==> config.mk <==
export PLATFORM = asap7
export DESIGN_NAME = u_seqdiv16by8
export DESIGN_NICKNAME = d
export VERILOG_FILES = /design/src/rtl/u_seqdiv16by8.sv
export SDC_FILE = /design/constraint.sdc
export NUM_CORES = 1
export LEC_CHECK = 0
export BUFFER_PORTS_ARGS = -buffer_cell BUFx2_ASAP7_75t_R
export CORE_ASPECT_RATIO = 2
export CORE_UTILIZATION = 60
export CORNER = TC
export DETAILED_ROUTE_END_ITERATION = 10
export GPL_TIMING_DRIVEN = 0
export PLACE_DENSITY_LB_ADDON = 0.1
export SLEW_MARGIN = 20
export SYNTH_ARGS = -nofsm -noshare
export SYNTH_HDL_FRONTEND = slang
export SYNTH_SLANG_ARGS = --single-unit
==> constraint.sdc <==
# times in ps, capacitances in fF
create_clock -name clk -period 620 [get_ports clk]
set_input_delay 186 -clock clk [delete_from_list [all_inputs] [get_ports clk]]
set_output_delay 186 -clock clk [all_outputs]
set_load 3 [all_outputs]
==> src/rtl/u_seqdiv16by8.sv <==
// u_seqdiv16by8: sequential 16-by-8 unsigned restoring divider.
// Takes one quotient bit per clock, MSB first. A nonzero divisor gives the result 16 edges
// after the accept edge. A zero divisor skips the division and goes straight to DONE with a
// saturated quotient and the dz flag set.
module u_seqdiv16by8 (
    input  logic        clk,
    input  logic        rst,
    input  logic        in_valid,
    output logic        in_ready,
    input  logic [15:0] a,
    input  logic [7:0]  b,
    output logic        out_valid,
    input  logic        out_ready,
    output logic [15:0] q,
    output logic [7:0]  r,
    output logic        dz
);

    typedef enum logic [1:0] {StIdle, StBusy, StDone} state_e;

    state_e      state_q;
    // The dividend shifts out of the top bit while quotient bits shift into the bottom bit.
    logic [15:0] dvd_q;
    logic [7:0]  div_q;
    // Partial remainder. It stays below the divisor after each step, so 8 bits hold it.
    logic [7:0]  part_q;
    logic [3:0]  cnt_q;

    logic [8:0]  trial;
    logic        trial_ge;
    logic [7:0]  part_nxt;
    logic [15:0] dvd_nxt;

    // One restoring step: shift in the next dividend bit, then subtract if the divisor fits.
    always_comb begin
        trial    = {part_q, dvd_q[15]};
        trial_ge = (trial >= {1'b0, div_q});
        part_nxt = trial_ge ? 8'(trial - {1'b0, div_q}) : trial[7:0];
        dvd_nxt  = {dvd_q[14:0], trial_ge};
    end

    // Control FSM, datapath registers and registered handshake/result outputs.
    always_ff @(posedge clk) begin
        if (rst) begin
            state_q   <= StIdle;
            in_ready  <= 1'b1;
            out_valid <= 1'b0;
            q         <= 16'd0;
            r         <= 8'd0;
            dz        <= 1'b0;
            dvd_q     <= 16'd0;
            div_q     <= 8'd0;
            part_q    <= 8'd0;
            cnt_q     <= 4'd0;
        end else begin
            case (state_q)
                StIdle: begin
                    if (in_valid) begin
                        dvd_q    <= a;
                        div_q    <= b;
                        part_q   <= 8'd0;
                        cnt_q    <= 4'd0;
                        in_ready <= 1'b0;
                        if (b == 8'd0) begin
                            q         <= 16'hFFFF;
                            r         <= a[7:0];
                            dz        <= 1'b1;
                            out_valid <= 1'b1;
                            state_q   <= StDone;
                        end else begin
                            state_q <= StBusy;
                        end
                    end
                end
                StBusy: begin
                    dvd_q  <= dvd_nxt;
                    part_q <= part_nxt;
                    cnt_q  <= cnt_q + 4'd1;
                    if (cnt_q == 4'd15) begin
                        q         <= dvd_nxt;
                        r         <= part_nxt;
                        dz        <= 1'b0;
                        out_valid <= 1'b1;
                        state_q   <= StDone;
                    end
                end
                StDone: begin
                    // in_ready rises only after this edge, so no accept can share the edge.
                    if (out_ready) begin
                        out_valid <= 1'b0;
                        in_ready  <= 1'b1;
                        state_q   <= StIdle;
                    end
                end
                default: begin
                    out_valid <= 1'b0;
                    in_ready  <= 1'b1;
                    state_q   <= StIdle;
                end
            endcase
        end
    end

endmodule

==> asap7_excerpts/config.mk <==
# Excerpt of asap7/config.mk
# A value set with ?= is a default, which the design's own settings replace.
export DONT_USE_CELLS          = *x1p*_ASAP7* *xp*_ASAP7*
export DONT_USE_CELLS          += SDF* ICG*
export IO_PLACER_H             ?= M4
export IO_PLACER_V             ?= M5
export PLACE_DENSITY ?= 0.60
export MIN_ROUTING_LAYER       ?= M2
export MIN_CLK_ROUTING_LAYER   ?= M4
export MAX_ROUTING_LAYER       ?= M7
==> asap7_excerpts/tech.lef <==
# Excerpt of asap7/lef/asap7_tech_1x_201209.lef
LAYER M1
  TYPE ROUTING ;
  DIRECTION VERTICAL ;
  PITCH 0.036 ;
  WIDTH 0.018 ;
END M1
LAYER M2
  TYPE ROUTING ;
  DIRECTION HORIZONTAL ;
  WIDTH 0.018 ;
  PITCH 0.045 0.036 ;
END M2
LAYER M3
  TYPE ROUTING ;
  DIRECTION VERTICAL ;
  PITCH 0.036 ;
  WIDTH 0.018 ;
END M3
LAYER M4
  TYPE ROUTING ;
  DIRECTION HORIZONTAL ;
  PITCH 0.048 ;
  WIDTH 0.024 ;
END M4
LAYER M5
  TYPE ROUTING ;
  DIRECTION VERTICAL ;
  PITCH 0.048 ;
  WIDTH 0.024 ;
END M5
LAYER M6
  TYPE ROUTING ;
  DIRECTION HORIZONTAL ;
  PITCH 0.064 ;
  WIDTH 0.032 ;
END M6
LAYER M7
  TYPE ROUTING ;
  DIRECTION VERTICAL ;
  PITCH 0.064 ;
  WIDTH 0.032 ;
  TYPE ROUTING ;
  DIRECTION VERTICAL ;
END M7
# Excerpt of asap7/lef/asap7sc7p5t_28_R_1x_220121a.lef
SITE asap7sc7p5t
  CLASS CORE ;
  SIZE 0.054 BY 0.270 ;
END asap7sc7p5t
==> asap7_excerpts/setRC.tcl <==
# Excerpt of asap7/setRC.tcl
# Resistance in kohm and capacitance in fF, per um of wire. Final timing uses extracted values instead.
set_layer_rc -layer M2 -resistance 4.62311E-02 -capacitance 1.84542E-01
set_layer_rc -layer M3 -resistance 3.63251E-02 -capacitance 1.53955E-01
set_layer_rc -layer M4 -resistance 2.03083E-02 -capacitance 1.89434E-01
set_layer_rc -layer M5 -resistance 1.93005E-02 -capacitance 1.71593E-01
set_layer_rc -layer M6 -resistance 1.18619E-02 -capacitance 1.76146E-01
set_layer_rc -layer M7 -resistance 1.25311E-02 -capacitance 1.47030E-01
set_wire_rc -signal -resistance 3.23151E-02 -capacitance 1.73323E-01
set_wire_rc -clock -resistance 5.13971E-02 -capacitance 1.44549E-01
==> asap7_excerpts/cells.lib <==
/* Parts of the Liberty data used for synthesis and timing (excerpt, values as in the source). It
   holds, for a selection of cell families, the type with the most instances after synthesis (run
   1). It also covers part of the worst setup path after synthesis (run 1). Delay tables are given
   for some arcs of that path, cut to the rows and columns near its slews and loads. Where several
   tables fit an arc's edges, the slowest sets its delay; tables that set no delay on this path are
   left out. All files have the units and conditions of the first. Other cells, attributes and
   tables are omitted. */
/* asap7/lib/NLDM/asap7sc7p5t_AO_RVT_TT_nldm_211120.lib.gz */
library (asap7sc7p5t_AO_RVT_TT_nldm_211120) {
  delay_model : table_lookup;
  capacitive_load_unit (1,ff);
  leakage_power_unit : "1pW";
  time_unit : "1ps";
  voltage_unit : "1V";
  nom_temperature : 25;
  nom_voltage : 0.7;
  operating_conditions (PVT_0P7V_25C) {
    process : 1;
    temperature : 25;
    voltage : 0.7;
  }
  lu_table_template (delay_template_7x7_x1) {
    variable_1 : input_net_transition;
    variable_2 : total_output_net_capacitance;
  }
  cell (AO21x1_ASAP7_75t_R) {
    area : 0.08748;
    leakage_power () {
      value : 121.333;
    }
    pin (Y) {
      direction : output;
      function : "(A1 * A2) + (B)";
      max_capacitance : 46.08;
    }
    pin (A1) {
      direction : input;
      capacitance : 0.556025;
      rise_capacitance : 0.556025;
      fall_capacitance : 0.547479;
    }
    pin (A2) {
      direction : input;
      capacitance : 0.57002;
      rise_capacitance : 0.57002;
      fall_capacitance : 0.56961;
    }
    pin (B) {
      direction : input;
      capacitance : 0.570737;
      rise_capacitance : 0.56451;
      fall_capacitance : 0.570737;
    }
  }
  cell (AO32x2_ASAP7_75t_R) {
    area : 0.13122;
    pin (Y) {
      direction : output;
      function : "(A1 * A2 * A3) + (B1 * B2)";
      max_capacitance : 92.16;
      timing () {
        related_pin : "B1";
        timing_sense : positive_unate;
        timing_type : combinational;
        when : "(A1 * A2 * !A3 * B2)";
        cell_fall (delay_template_7x7_x1) {
          index_1 ("5, 10, 20, 40");
          index_2 ("2.88, 5.76, 11.52");
          values ( \
            "39.4736, 45.9315, 56.7692", \
            "40.8471, 47.3012, 58.1052", \
            "43.7628, 50.2336, 61.0725", \
            "50.4486, 56.9207, 67.7619" \
          );
        }
      }
    }
    pin (A1) {
      direction : input;
      capacitance : 0.508399;
      rise_capacitance : 0.503929;
      fall_capacitance : 0.508399;
    }
    pin (A2) {
      direction : input;
      capacitance : 0.416656;
      rise_capacitance : 0.416656;
      fall_capacitance : 0.413414;
    }
    pin (A3) {
      direction : input;
      capacitance : 0.463995;
      rise_capacitance : 0.463995;
      fall_capacitance : 0.460589;
    }
    pin (B1) {
      direction : input;
      capacitance : 0.444464;
      rise_capacitance : 0.444464;
      fall_capacitance : 0.444424;
    }
    pin (B2) {
      direction : input;
      capacitance : 0.401344;
      rise_capacitance : 0.401344;
      fall_capacitance : 0.396223;
    }
  }
}
/* asap7/lib/NLDM/asap7sc7p5t_INVBUF_RVT_TT_nldm_220122.lib.gz */
library (asap7sc7p5t_INVBUF_RVT_TT_nldm_211120) {
  lu_table_template (delay_template_7x7_x1) {
    variable_1 : input_net_transition;
    variable_2 : total_output_net_capacitance;
  }
  cell (BUFx2_ASAP7_75t_R) {
    area : 0.0729;
    pin (Y) {
      direction : output;
      function : "A";
      max_capacitance : 92.16;
      timing () {
        related_pin : "A";
        timing_sense : positive_unate;
        timing_type : combinational;
        cell_rise (delay_template_7x7_x1) {
          index_1 ("10, 20, 40");
          index_2 ("2.88, 5.76, 11.52");
          values ( \
            "22.2233, 28.3809, 39.8884", \
            "25.515, 31.5351, 43.0399", \
            "31.04, 37.1229, 48.6769" \
          );
        }
      }
    }
    pin (A) {
      direction : input;
      capacitance : 0.534279;
      rise_capacitance : 0.534279;
      fall_capacitance : 0.53423;
    }
  }
  cell (INVx1_ASAP7_75t_R) {
    area : 0.04374;
    leakage_power () {
      value : 51.1588;
    }
    pin (Y) {
      direction : output;
      function : "!A";
      max_capacitance : 46.08;
    }
    pin (A) {
      direction : input;
      capacitance : 0.619928;
      rise_capacitance : 0.619928;
      fall_capacitance : 0.619647;
    }
  }
  cell (INVx2_ASAP7_75t_R) {
    area : 0.05832;
    pin (Y) {
      direction : output;
      function : "!A";
      max_capacitance : 92.16;
      timing () {
        related_pin : "A";
        timing_sense : negative_unate;
        timing_type : combinational;
        cell_rise (delay_template_7x7_x1) {
          index_1 ("20, 40");
          index_2 ("2.88, 5.76");
          values ( \
            "14.8192, 20.7805", \
            "20.0835, 27.8112" \
          );
        }
      }
    }
    pin (A) {
      direction : input;
      capacitance : 1.19281;
      rise_capacitance : 1.19281;
      fall_capacitance : 1.19161;
    }
  }
}
/* asap7/lib/NLDM/asap7sc7p5t_OA_RVT_TT_nldm_211120.lib.gz */
library (asap7sc7p5t_OA_RVT_TT_nldm_211120) {
  lu_table_template (delay_template_7x7_x1) {
    variable_1 : input_net_transition;
    variable_2 : total_output_net_capacitance;
  }
  cell (OA211x2_ASAP7_75t_R) {
    area : 0.11664;
    leakage_power () {
      value : 158.446;
    }
    pin (Y) {
      direction : output;
      function : "(A1 * B * C) + (A2 * B * C)";
      max_capacitance : 92.16;
      timing () {
        related_pin : "A2";
        timing_sense : positive_unate;
        timing_type : combinational;
        cell_rise (delay_template_7x7_x1) {
          index_1 ("10, 20, 40, 80");
          index_2 ("1.44, 2.88");
          values ( \
            "26.9436, 31.0814", \
            "29.9906, 34.1595", \
            "35.6082, 39.7212", \
            "43.3734, 47.622" \
          );
        }
      }
    }
    pin (A1) {
      direction : input;
      capacitance : 0.488092;
      rise_capacitance : 0.483123;
      fall_capacitance : 0.488092;
    }
    pin (A2) {
      direction : input;
      capacitance : 0.516908;
      rise_capacitance : 0.516651;
      fall_capacitance : 0.516908;
    }
    pin (B) {
      direction : input;
      capacitance : 0.393812;
      rise_capacitance : 0.393812;
      fall_capacitance : 0.387549;
    }
    pin (C) {
      direction : input;
      capacitance : 0.404454;
      rise_capacitance : 0.404454;
      fall_capacitance : 0.395856;
    }
  }
}
/* asap7/lib/NLDM/asap7sc7p5t_SEQ_RVT_TT_nldm_220123.lib */
library (asap7sc7p5t_SEQ_RVT_TT_nldm_220123) {
  cell (DFFHQNx1_ASAP7_75t_R) {
    area : 0.2916;
    leakage_power () {
      value : 229.737;
    }
    pin (QN) {
      direction : output;
      function : "IQN";
      max_capacitance : 46.08;
    }
    pin (CLK) {
      direction : input;
      capacitance : 0.474736;
      rise_capacitance : 0.474467;
      fall_capacitance : 0.474736;
    }
    pin (D) {
      direction : input;
      capacitance : 0.558822;
      rise_capacitance : 0.558822;
      fall_capacitance : 0.555706;
    }
    ff (IQN,IQNN) {
      clocked_on : "CLK";
      next_state : "!D";
    }
  }
}
/* asap7/lib/NLDM/asap7sc7p5t_SIMPLE_RVT_TT_nldm_211120.lib.gz */
library (asap7sc7p5t_SIMPLE_RVT_TT_nldm_211120) {
  lu_table_template (delay_template_7x7_x1) {
    variable_1 : input_net_transition;
    variable_2 : total_output_net_capacitance;
  }
  cell (NAND2x1_ASAP7_75t_R) {
    area : 0.08748;
    leakage_power () {
      value : 91.2355;
    }
    pin (Y) {
      direction : output;
      function : "(!A) + (!B)";
      max_capacitance : 46.08;
    }
    pin (A) {
      direction : input;
      capacitance : 0.990183;
      rise_capacitance : 0.990183;
      fall_capacitance : 0.953971;
    }
    pin (B) {
      direction : input;
      capacitance : 0.990331;
      rise_capacitance : 0.988843;
      fall_capacitance : 0.990331;
    }
  }
  cell (OR3x1_ASAP7_75t_R) {
    area : 0.08748;
    pin (Y) {
      direction : output;
      function : "(A) + (B) + (C)";
      max_capacitance : 46.08;
      timing () {
        related_pin : "C";
        timing_sense : positive_unate;
        timing_type : combinational;
        cell_fall (delay_template_7x7_x1) {
          index_1 ("10, 20");
          index_2 ("0.72, 1.44");
          values ( \
            "29.074, 32.6708", \
            "31.1625, 34.7543" \
          );
        }
      }
    }
    pin (A) {
      direction : input;
      capacitance : 0.591509;
      rise_capacitance : 0.591509;
      fall_capacitance : 0.589412;
    }
    pin (B) {
      direction : input;
      capacitance : 0.553062;
      rise_capacitance : 0.541743;
      fall_capacitance : 0.553062;
    }
    pin (C) {
      direction : input;
      capacitance : 0.553348;
      rise_capacitance : 0.540973;
      fall_capacitance : 0.553348;
    }
  }
  cell (OR4x1_ASAP7_75t_R) {
    area : 0.10206;
    pin (Y) {
      direction : output;
      function : "(A) + (B) + (C) + (D)";
      max_capacitance : 46.08;
      timing () {
        related_pin : "D";
        timing_sense : positive_unate;
        timing_type : combinational;
        cell_fall (delay_template_7x7_x1) {
          index_1 ("5, 10");
          index_2 ("0.72, 1.44");
          values ( \
            "36.674, 40.7448", \
            "37.6846, 41.7428" \
          );
        }
      }
    }
    pin (A) {
      direction : input;
      capacitance : 0.596175;
      rise_capacitance : 0.596175;
      fall_capacitance : 0.592498;
    }
    pin (B) {
      direction : input;
      capacitance : 0.551855;
      rise_capacitance : 0.541074;
      fall_capacitance : 0.551855;
    }
    pin (C) {
      direction : input;
      capacitance : 0.547777;
      rise_capacitance : 0.537029;
      fall_capacitance : 0.547777;
    }
    pin (D) {
      direction : input;
      capacitance : 0.567232;
      rise_capacitance : 0.554792;
      fall_capacitance : 0.567232;
    }
  }
  cell (OR5x1_ASAP7_75t_R) {
    area : 0.11664;
    pin (Y) {
      direction : output;
      function : "(A) + (B) + (C) + (D) + (E)";
      max_capacitance : 46.08;
      timing () {
        related_pin : "E";
        timing_sense : positive_unate;
        timing_type : combinational;
        cell_fall (delay_template_7x7_x1) {
          index_1 ("10, 20");
          index_2 ("0.72, 1.44");
          values ( \
            "46.5301, 51.051", \
            "48.4148, 52.9409" \
          );
        }
      }
    }
    pin (A) {
      direction : input;
      capacitance : 0.516661;
      rise_capacitance : 0.516661;
      fall_capacitance : 0.515297;
    }
    pin (B) {
      direction : input;
      capacitance : 0.469667;
      rise_capacitance : 0.458156;
      fall_capacitance : 0.469667;
    }
    pin (C) {
      direction : input;
      capacitance : 0.468006;
      rise_capacitance : 0.456165;
      fall_capacitance : 0.468006;
    }
    pin (D) {
      direction : input;
      capacitance : 0.468636;
      rise_capacitance : 0.457041;
      fall_capacitance : 0.468636;
    }
    pin (E) {
      direction : input;
      capacitance : 0.505944;
      rise_capacitance : 0.493509;
      fall_capacitance : 0.505944;
    }
  }
}
; Cells and area after synthesis (run 1), for the excerpt's cell types
[synth_cell_usage]
columns = lib_cell, n, area_um2
row1 = INVx1, 67, 2.931
row2 = DFFHQNx1, 65, 18.954
row3 = OA211x2, 45, 5.249
row4 = NAND2x1, 29, 2.537
row5 = AO21x1, 28, 2.449
row6 = BUFx2, 25, 1.822
row7 = OR3x1, 23, 2.012
row8 = AO32x2, 1, 0.131
row9 = OR5x1, 1, 0.117
row10 = OR4x1, 1, 0.102
row11 = INVx2, 1, 0.058
row12 = other types (26), 123, 15.557
row13 = total, 409, 51.919

; Slew, load and delay along the worst setup path after synthesis (run 1)
; OpenSTA, ideal clock, no wires.
[synth_launch]
path_kind = input port to flip-flop
input_arrival_ps = 186.0
[synth_path_arcs]
columns = lib_cell, arc, edge_in_out, input_transition_ps, output_load_fF, cell_delay_ps
row1 = OR4x1, D -> Y, fall -> fall, 0.0, 0.51, 34.4
row2 = OR5x1, E -> Y, fall -> fall, 12.5, 1.07, 49.2
row3 = OR3x1, C -> Y, fall -> fall, 18.9, 0.89, 31.8
row4 = AO32x2, B1 -> Y, fall -> fall, 13.3, 5.00, 46.6
row5 = INVx2, A -> Y, fall -> rise, 26.5, 4.55, 20.3
row6 = BUFx2, A -> Y, rise -> rise, 25.4, 5.20, 31.9
row7 = OA211x2, A2 -> Y, rise -> rise, 26.7, 0.56, 29.3
[synth_capture]
arrival_ps = 429.5
required_ps = 599.8
path_slack_ps = 170.3

==> out/metrics.yaml, run 1 <==
synth_area_leader_cell: "DFFHQNx1"
diodes: 0
synthAdderAreaFrac_pct: 0.646
final_cell_mix: "79 x BUFx2, 67 x INVx1, 65 x DFFHQNx1, 45 x OA211x2, 29 x NAND2x1"
synth_top_area_share_pct: 36.5
path_clk_slew_ps: 22
drv_cap: 0
ant_nets: 0
grt_overflow: 0
setup_tns_ps: 0
postPlaceCellArea_sq_um: 58.6
cts.repair.resized: 0
yosys.area_share.simple_pct: 15.3
rr_worst_depth: 9
via_per_inst: 6.81
cpPeakStageDelay_ps: 53
period_needed_ps: 427
dp_hpwl_um: 872
min_path_type: "reg2reg"
drc: 0
crit_path_end_kind: "flop"
synth_compound_area_share_pct: 33.3
numClockSinks: 65
rsz0062_at_grt: "no"
setup_violations: 0
cts_tree: "done"
syn_inst: 409
syn_area_per_cell_sq_um: 0.127
reg2reg_slack_ps: 265
critPathSlowestCell: "OR5x1"
max_clock_freq_mhz: 2340
drt-wirelength-per-cell_um: 1.93
drive_above_1_share_pct: 41.9
r2r_start: "div_q[0]"
clock_skew_ps: 3.93
vias: 3904
clk_latency_ps: 62
hold_ws_ps: 61.6
crit_path_cell_trace: "BUFx2, OR4x1, OR5x1, OR3x1, AO32x2, INVx2, BUFx2, OA211x2"
hold_violations: 0
required_ps: 669
pin_count: 55
crit_fanout: 10
report.final.slew_viol_count: 0
cts_hold_buffers: 0
status: "completed"
synth_fp_nets: 438
drtPass1Iterations: 4
start_kind: "input pin"
start_util_pct: 61.3
arrival_ps: 476
final_common_cell: "BUFx2"
post-cts-setup-buffers: 0
syn_to_final_growth_pct: 16.5
die_w_um: 8.58
fin_util_pct: 71.4
grt_pass1_wl_um: 1780
fp.dieH_um: 15.2
grt_max_degree: 12
ir_drop_uv: 1450
hold_depth: 1
synth_xor_area_share_pct: 4.02
yosysUniqueCellTypes: 37
worst_slew_pin_slew_ps: 69.8
worst_hold_path.endpoint: "dvd_q[13]"
numCtsBuffers: 9
yosys-top-cells-area: "DFFHQNx1 37%, OA211x2 10%, INVx1 5.6%"
fin_cells: 573
ctsHtreeMaxLevel: 3
dieArea_sq_um: 130
yosys_warnings: 1
grt_pass1_vias: 3886
numPortBuffers: 53
cp_common_cell: "BUFx2"
setup.worst_path.class: "in2reg"
ys_ff_latch: 65
fin_nets: 502
p_leak_nw: 52.6
r2r-end: "r[6]"
syn-cell-area_sq_um: 51.9
fin_crit_sh_pct: 68.9
row_count: 48
wl_um: 1110
relSlewSlack_pct: 78.2
yosysSeqAreaShare_pct: 36.5
final_area_sq_um: 60.5
powerDensity_mw_per_mm2: 5710
clock-root-buffer: "BUFx4"
gp_congestion: 0.608
first_iter_violations: 74
core-area_sq_um: 84.7
synth_comb_area_leader: "compound AO/OA/AOI/OAI gates"
cts_buffer_depth: 2
place_inst: 558
min-delay-start: "dvd_q[13]"
grt_use_total_pct: 10.7
[per-stage QoR]
| stage | worst slack (ps) | total power, mW |
|---|---|---|
| global placement | 127 | 0.251 |
| floorplan | 170 | 0.236 |
| CTS | 197 | 0.345 |
| global route | 193 | 0.355 |
| finish | 193 | 0.345 |
| detailed placement | 127 | 0.251 |
[synth_stat cells]
cell type and instances:
INVx1 67, DFFHQNx1 65, OA211x2 45, NAND2x1 29, AO21x1 28, BUFx2 25
OR3x1 23, OA21x2 21, AOI211x1 12, AND2x2 11, AO221x1 10, XNOR2x2 9
AND3x1 8, AO22x1 8, NOR2x1 6, AO32x1 5, OAI21x1 5, OR2x2 5
XOR2x2 4, BUFx6f 3, AOI21x1 2, AOI221x1 2, OA33x2 2, AND4x1 1
AND5x1 1, AO31x2 1, AO32x2 1, BUFx3 1, FAx1 1, INVx2 1
MAJx2 1, NAND3x1 1, NOR3x1 1, OA22x2 1, OA31x2 1, OR4x1 1
OR5x1 1
[power breakdown]
group          total [mW]  internal [mW]  switching [mW]
clock              0.0978         0.0526          0.0452
sequential          0.140          0.133         0.00690
combinational       0.108         0.0526          0.0550
total               0.345          0.238           0.107
[worst max path at each step]
stage / from / to / slack (ps) / cells after the start
2_1_floorplan: b[6] / dz / 170 / 7
3_3_place_gp: b[6] / q[13] / 127 / 8
3_5_place_dp: b[6] / q[13] / 127 / 8
4_1_cts: b[6] / q[10] / 197 / 8
5_1_grt: b[6] / q[15] / 193 / 8
6_report: b[6] / q[13] / 193 / 8
[critical path, delay by kind of cell]
kind | cells | cell delay [ps]
simple gates | 3 | 124
compound gates | 2 | 82
buf+inv | 3 | 81
[cell type report]
class | count | area, sq um
Inverter | 68 | 2.99
Sequential cell | 65 | 19.0
Clock inverter | 3 | 0.248
Multi-Input combinational cell | 247 | 27.6
Timing Repair Buffer | 53 | 3.86
Tap cell | 96 | 2.80
Clock buffer | 12 | 1.63
Fill cell | 468 | 24.2
Buffer | 29 | 2.35
[routing by layer]
metal  track usage, %  wire (um)  part of all wire [%]
M2               17.8        351                    32
M3               25.7        623                    56
M4               2.97         71                   6.4
M5               4.95         60                   5.4
M6                  0          0                     0
M7                  0          0                     0
[cells by family (layout without fill, tap and decap cells)]
logic type	after synthesis	after routing
compound gates	144	144
buf+inv	97	165
simple gates	88	88
flops	65	65
xor+xnor	13	13
fa+ha+maj	2	2
[flip-flops by register name, summed over array words and instances (netlist names)]
signal	flops
cnt_q	4
div_q	8
dvd_q	16
dz	1
in_ready	1
out_valid	1
part_q	8
q	16
r	8
state_q	2
Power figures use the tool's default switching activity.
==> run 2, diff against run 1 <==
--- a/config.mk
+++ b/config.mk
@@ -7,7 +7,7 @@
 export LEC_CHECK = 0
 export BUFFER_PORTS_ARGS = -buffer_cell BUFx2_ASAP7_75t_R
 export CORE_ASPECT_RATIO = 2
-export CORE_UTILIZATION = 60
+export CORE_UTILIZATION = 52
 export CORNER = TC
 export DETAILED_ROUTE_END_ITERATION = 10
 export GPL_TIMING_DRIVEN = 0
==> constraint.sdc (replaced) <==
# times in ps, capacitances in fF
create_clock -name clk -period 340 [get_ports clk]
set_input_delay 102 -clock clk [delete_from_list [all_inputs] [get_ports clk]]
set_output_delay 102 -clock clk [all_outputs]
set_load 3 [all_outputs]
==> run 2 against run 1 <==
Flip-flop and latch count unchanged. Combinational power is 91% higher. Global-route usage fell by 1.2 points. Largest power group unchanged. Clock power rose by 120%. Cell count grew 2.8%. Final area is 2.5% higher. Hold slack got worse by 0.64 ps. Die area grew 12%. Register-to-register slack lost 250 ps. Count of clock-buffer cells in the layout grew 1. Non-clock buffer count is 7 higher.
==> out/metrics.yaml, run 2 (synthesis gave the netlist of run 1 again) <==
fin_util_pct: 62.9  # was 71.4%
diodes: 0  # unchanged
dp_hpwl_um: 820  # was 872 um
crit_fanout: 8  # was 10
numClockSinks: 65  # unchanged
cts_hold_buffers: 0  # unchanged
fin_nets: 509  # was 502
required_ps: 391  # was 669 ps
status: "completed"  # unchanged
numCtsBuffers: 9  # unchanged
drtPass1Iterations: 4  # unchanged
reg_top3: "dvd_q: 16 flops, q: 16 flops"  # unchanged
power_switching_share_pct: 30.1  # was 31.0%
syn_to_final_growth_pct: 19.4  # was 16.5%
via_per_inst: 6.56  # was 6.81
wl_um: 1080  # was 1110 um
power_frac_clock_pct: 32.0  # was 28.3%
ir_drop_uv: 3270  # was 1450 uV
drv_cap: 0  # unchanged
final_area_sq_um: 62.0  # was 60.5 sq um
arrival_ps: 379  # was 476 ps
fin_crit_sh_pct: 96.5
p_int_mw: 0.472  # was 0.238 mW
first_iter_violations: 77  # was 74
ctsHtreeMaxLevel: 3  # unchanged
die_w_um: 9.07  # was 8.58 um
setup.worst_path.class: "reg2reg"  # was in2reg
pin_count: 55  # unchanged
gp_congestion: 0.558  # was 0.608
period_needed_ps: 328
core-area_sq_um: 98.6  # was 84.7 sq um
powerDensity_mw_per_mm2: 10900  # was 5710 mW/mm^2
vias: 3866  # was 3904
relSlewSlack_pct: 79.7  # was 78.2%
p_leak_nw: 55.0  # was 52.6 nW
clk_latency_ps: 63  # was 62 ps
fp.dieH_um: 16.1  # was 15.2 um
drc: 0  # unchanged
clock_skew_ps: 3.90  # was 3.93 ps
dieArea_sq_um: 146  # was 130 sq um
start_kind: "flop"  # was input pin
setup_violations: 0  # unchanged
final_cell_mix: "78 x BUFx2, 65 x INVx1, 64 x DFFHQNx1, 45 x OA211x2, 29 x NAND2x1"  # was 79 x BUFx2, 67 x INVx1, 65 x DFFHQNx1, 45 x OA211x2, 29 x NAND2x1
combPwrFrac_pct: 30.4  # was 31.1%
grt_overflow: 0  # unchanged
worst_slew_pin_slew_ps: 64.8  # was 69.8 ps
crit_path_end_kind: "flop"  # unchanged
report.final.slew_viol_count: 0  # unchanged
grt_max_degree: 13  # was 12
power.net_switching_mw: 0.203  # was 0.107 mW
numPortBuffers: 53  # unchanged
grt_pass1_wl_um: 1720  # was 1780 um
max_clock_freq_mhz: 3050
drt-wirelength-per-cell_um: 1.84  # was 1.93 um
final_common_cell: "BUFx2"  # unchanged
start_util_pct: 52.7  # was 61.3%
pwr-share-seq_pct: 37.6  # was 40.5%
grt_use_total_pct: 9.50  # was 10.7%
hold_violations: 0  # unchanged
drive_above_1_share_pct: 43.7  # was 41.9%
ant_nets: 0  # unchanged
row_count: 52  # was 48
postPlaceCellArea_sq_um: 58.9  # was 58.6 sq um
cts_buffer_depth: 2  # unchanged
rsz0062_at_grt: "no"  # unchanged
cts_tree: "done"  # unchanged
min_path_type: "reg2reg"  # unchanged
clock-root-buffer: "BUFx4"  # unchanged
grt_pass1_vias: 3649  # was 3886
fill_cells: 569  # was 468
path_clk_slew_ps: 22  # about the same
[run 2: changes by cell type in the layout (fill, tap and decap cells not counted), sizes merged]
cell  previous run  this run
BUF             94       102
[run 2: stage by stage]
stage | cells | power (mW) | hold WS [ps] | worst slack, ps | setup TNS [ps]
6_report | 589 | 0.676 | 60.9 | 12.0 | 0
5_1_grt | 589 | 0.694 | 63.9 | 0.504 | 0
4_1_cts | 587 | 0.669 | 61.6 | 2.05 | 0
3_5_place_dp | 566 | 0.458 | 61.7 | -54.8 | -1260
3_3_place_gp | 566 | 0.457 | 61.4 | -51.4 | -1215
2_1_floorplan | 409 | 0.429 | 58.6 | -10.4 | -142
[run 2: worst paths after layout]
check / startpoint / endpoint / slack, ps / cells after the start
worst min register to register: dvd_q[6] / dvd_q[6] / 61 / 1
worst min-delay path: dvd_q[6] / dvd_q[6] / 61 / 1
worst max register to register: part_q[1] / r[6] / 12 / 9
worst max-delay path: part_q[1] / r[6] / 12 / 9
[run 2: power groups by stage]
stage	Clock, mW	Combinational, mW	Sequential [mW]
6_report	0.216	0.206	0.254
5_1_grt	0.224	0.215	0.255
4_1_cts	0.218	0.197	0.254
3_5_place_dp	0	0.194	0.264
3_3_place_gp	0	0.194	0.264
2_1_floorplan	0	0.167	0.262
[run 2: cell type report]
cell class	instances	area, sq um	area share [%]
multi-input cells	247	27.6	44.6
clock buffers	13	2.07	3.34
flip-flops and latches	65	19.0	30.6
clock inverters	3	0.292	0.470
well taps	104	3.03	4.89
repair buffers	60	4.48	7.22
plain buffers	29	2.48	4.00
inverters	68	3.03	4.89
[run 2: worst max-delay path, cell delays in order (launching register included)]
cell      delay (ps)
DFFHQNx1          69
XOR2x2            39
OR3x1             30
OR3x1             29
OA211x2           36
BUFx6f            21
OAI21x1           12
BUFx3             29
OA21x2            23
OA211x2           25
[run 2: repair_timing]
action / 4_1_cts / 5_1_grt
resized for setup: 1 / 6
setup buffers: 5 / 1
endpoints found under the setup margin: 13 / 15
pin swaps: 0 / 2
gates cloned: 0 / 1
[run 2: layer usage]
metal	wire length [um]	vias up	global-route usage (%)	share of wire, %
M2	420	2080	21.1	39
M7	0	-	0	0
M5	32	0	3.21	3.0
M1	-	1571	-	-
M4	82	32	2.77	7.6
M3	547	183	19.2	51
M6	0	0	0	0
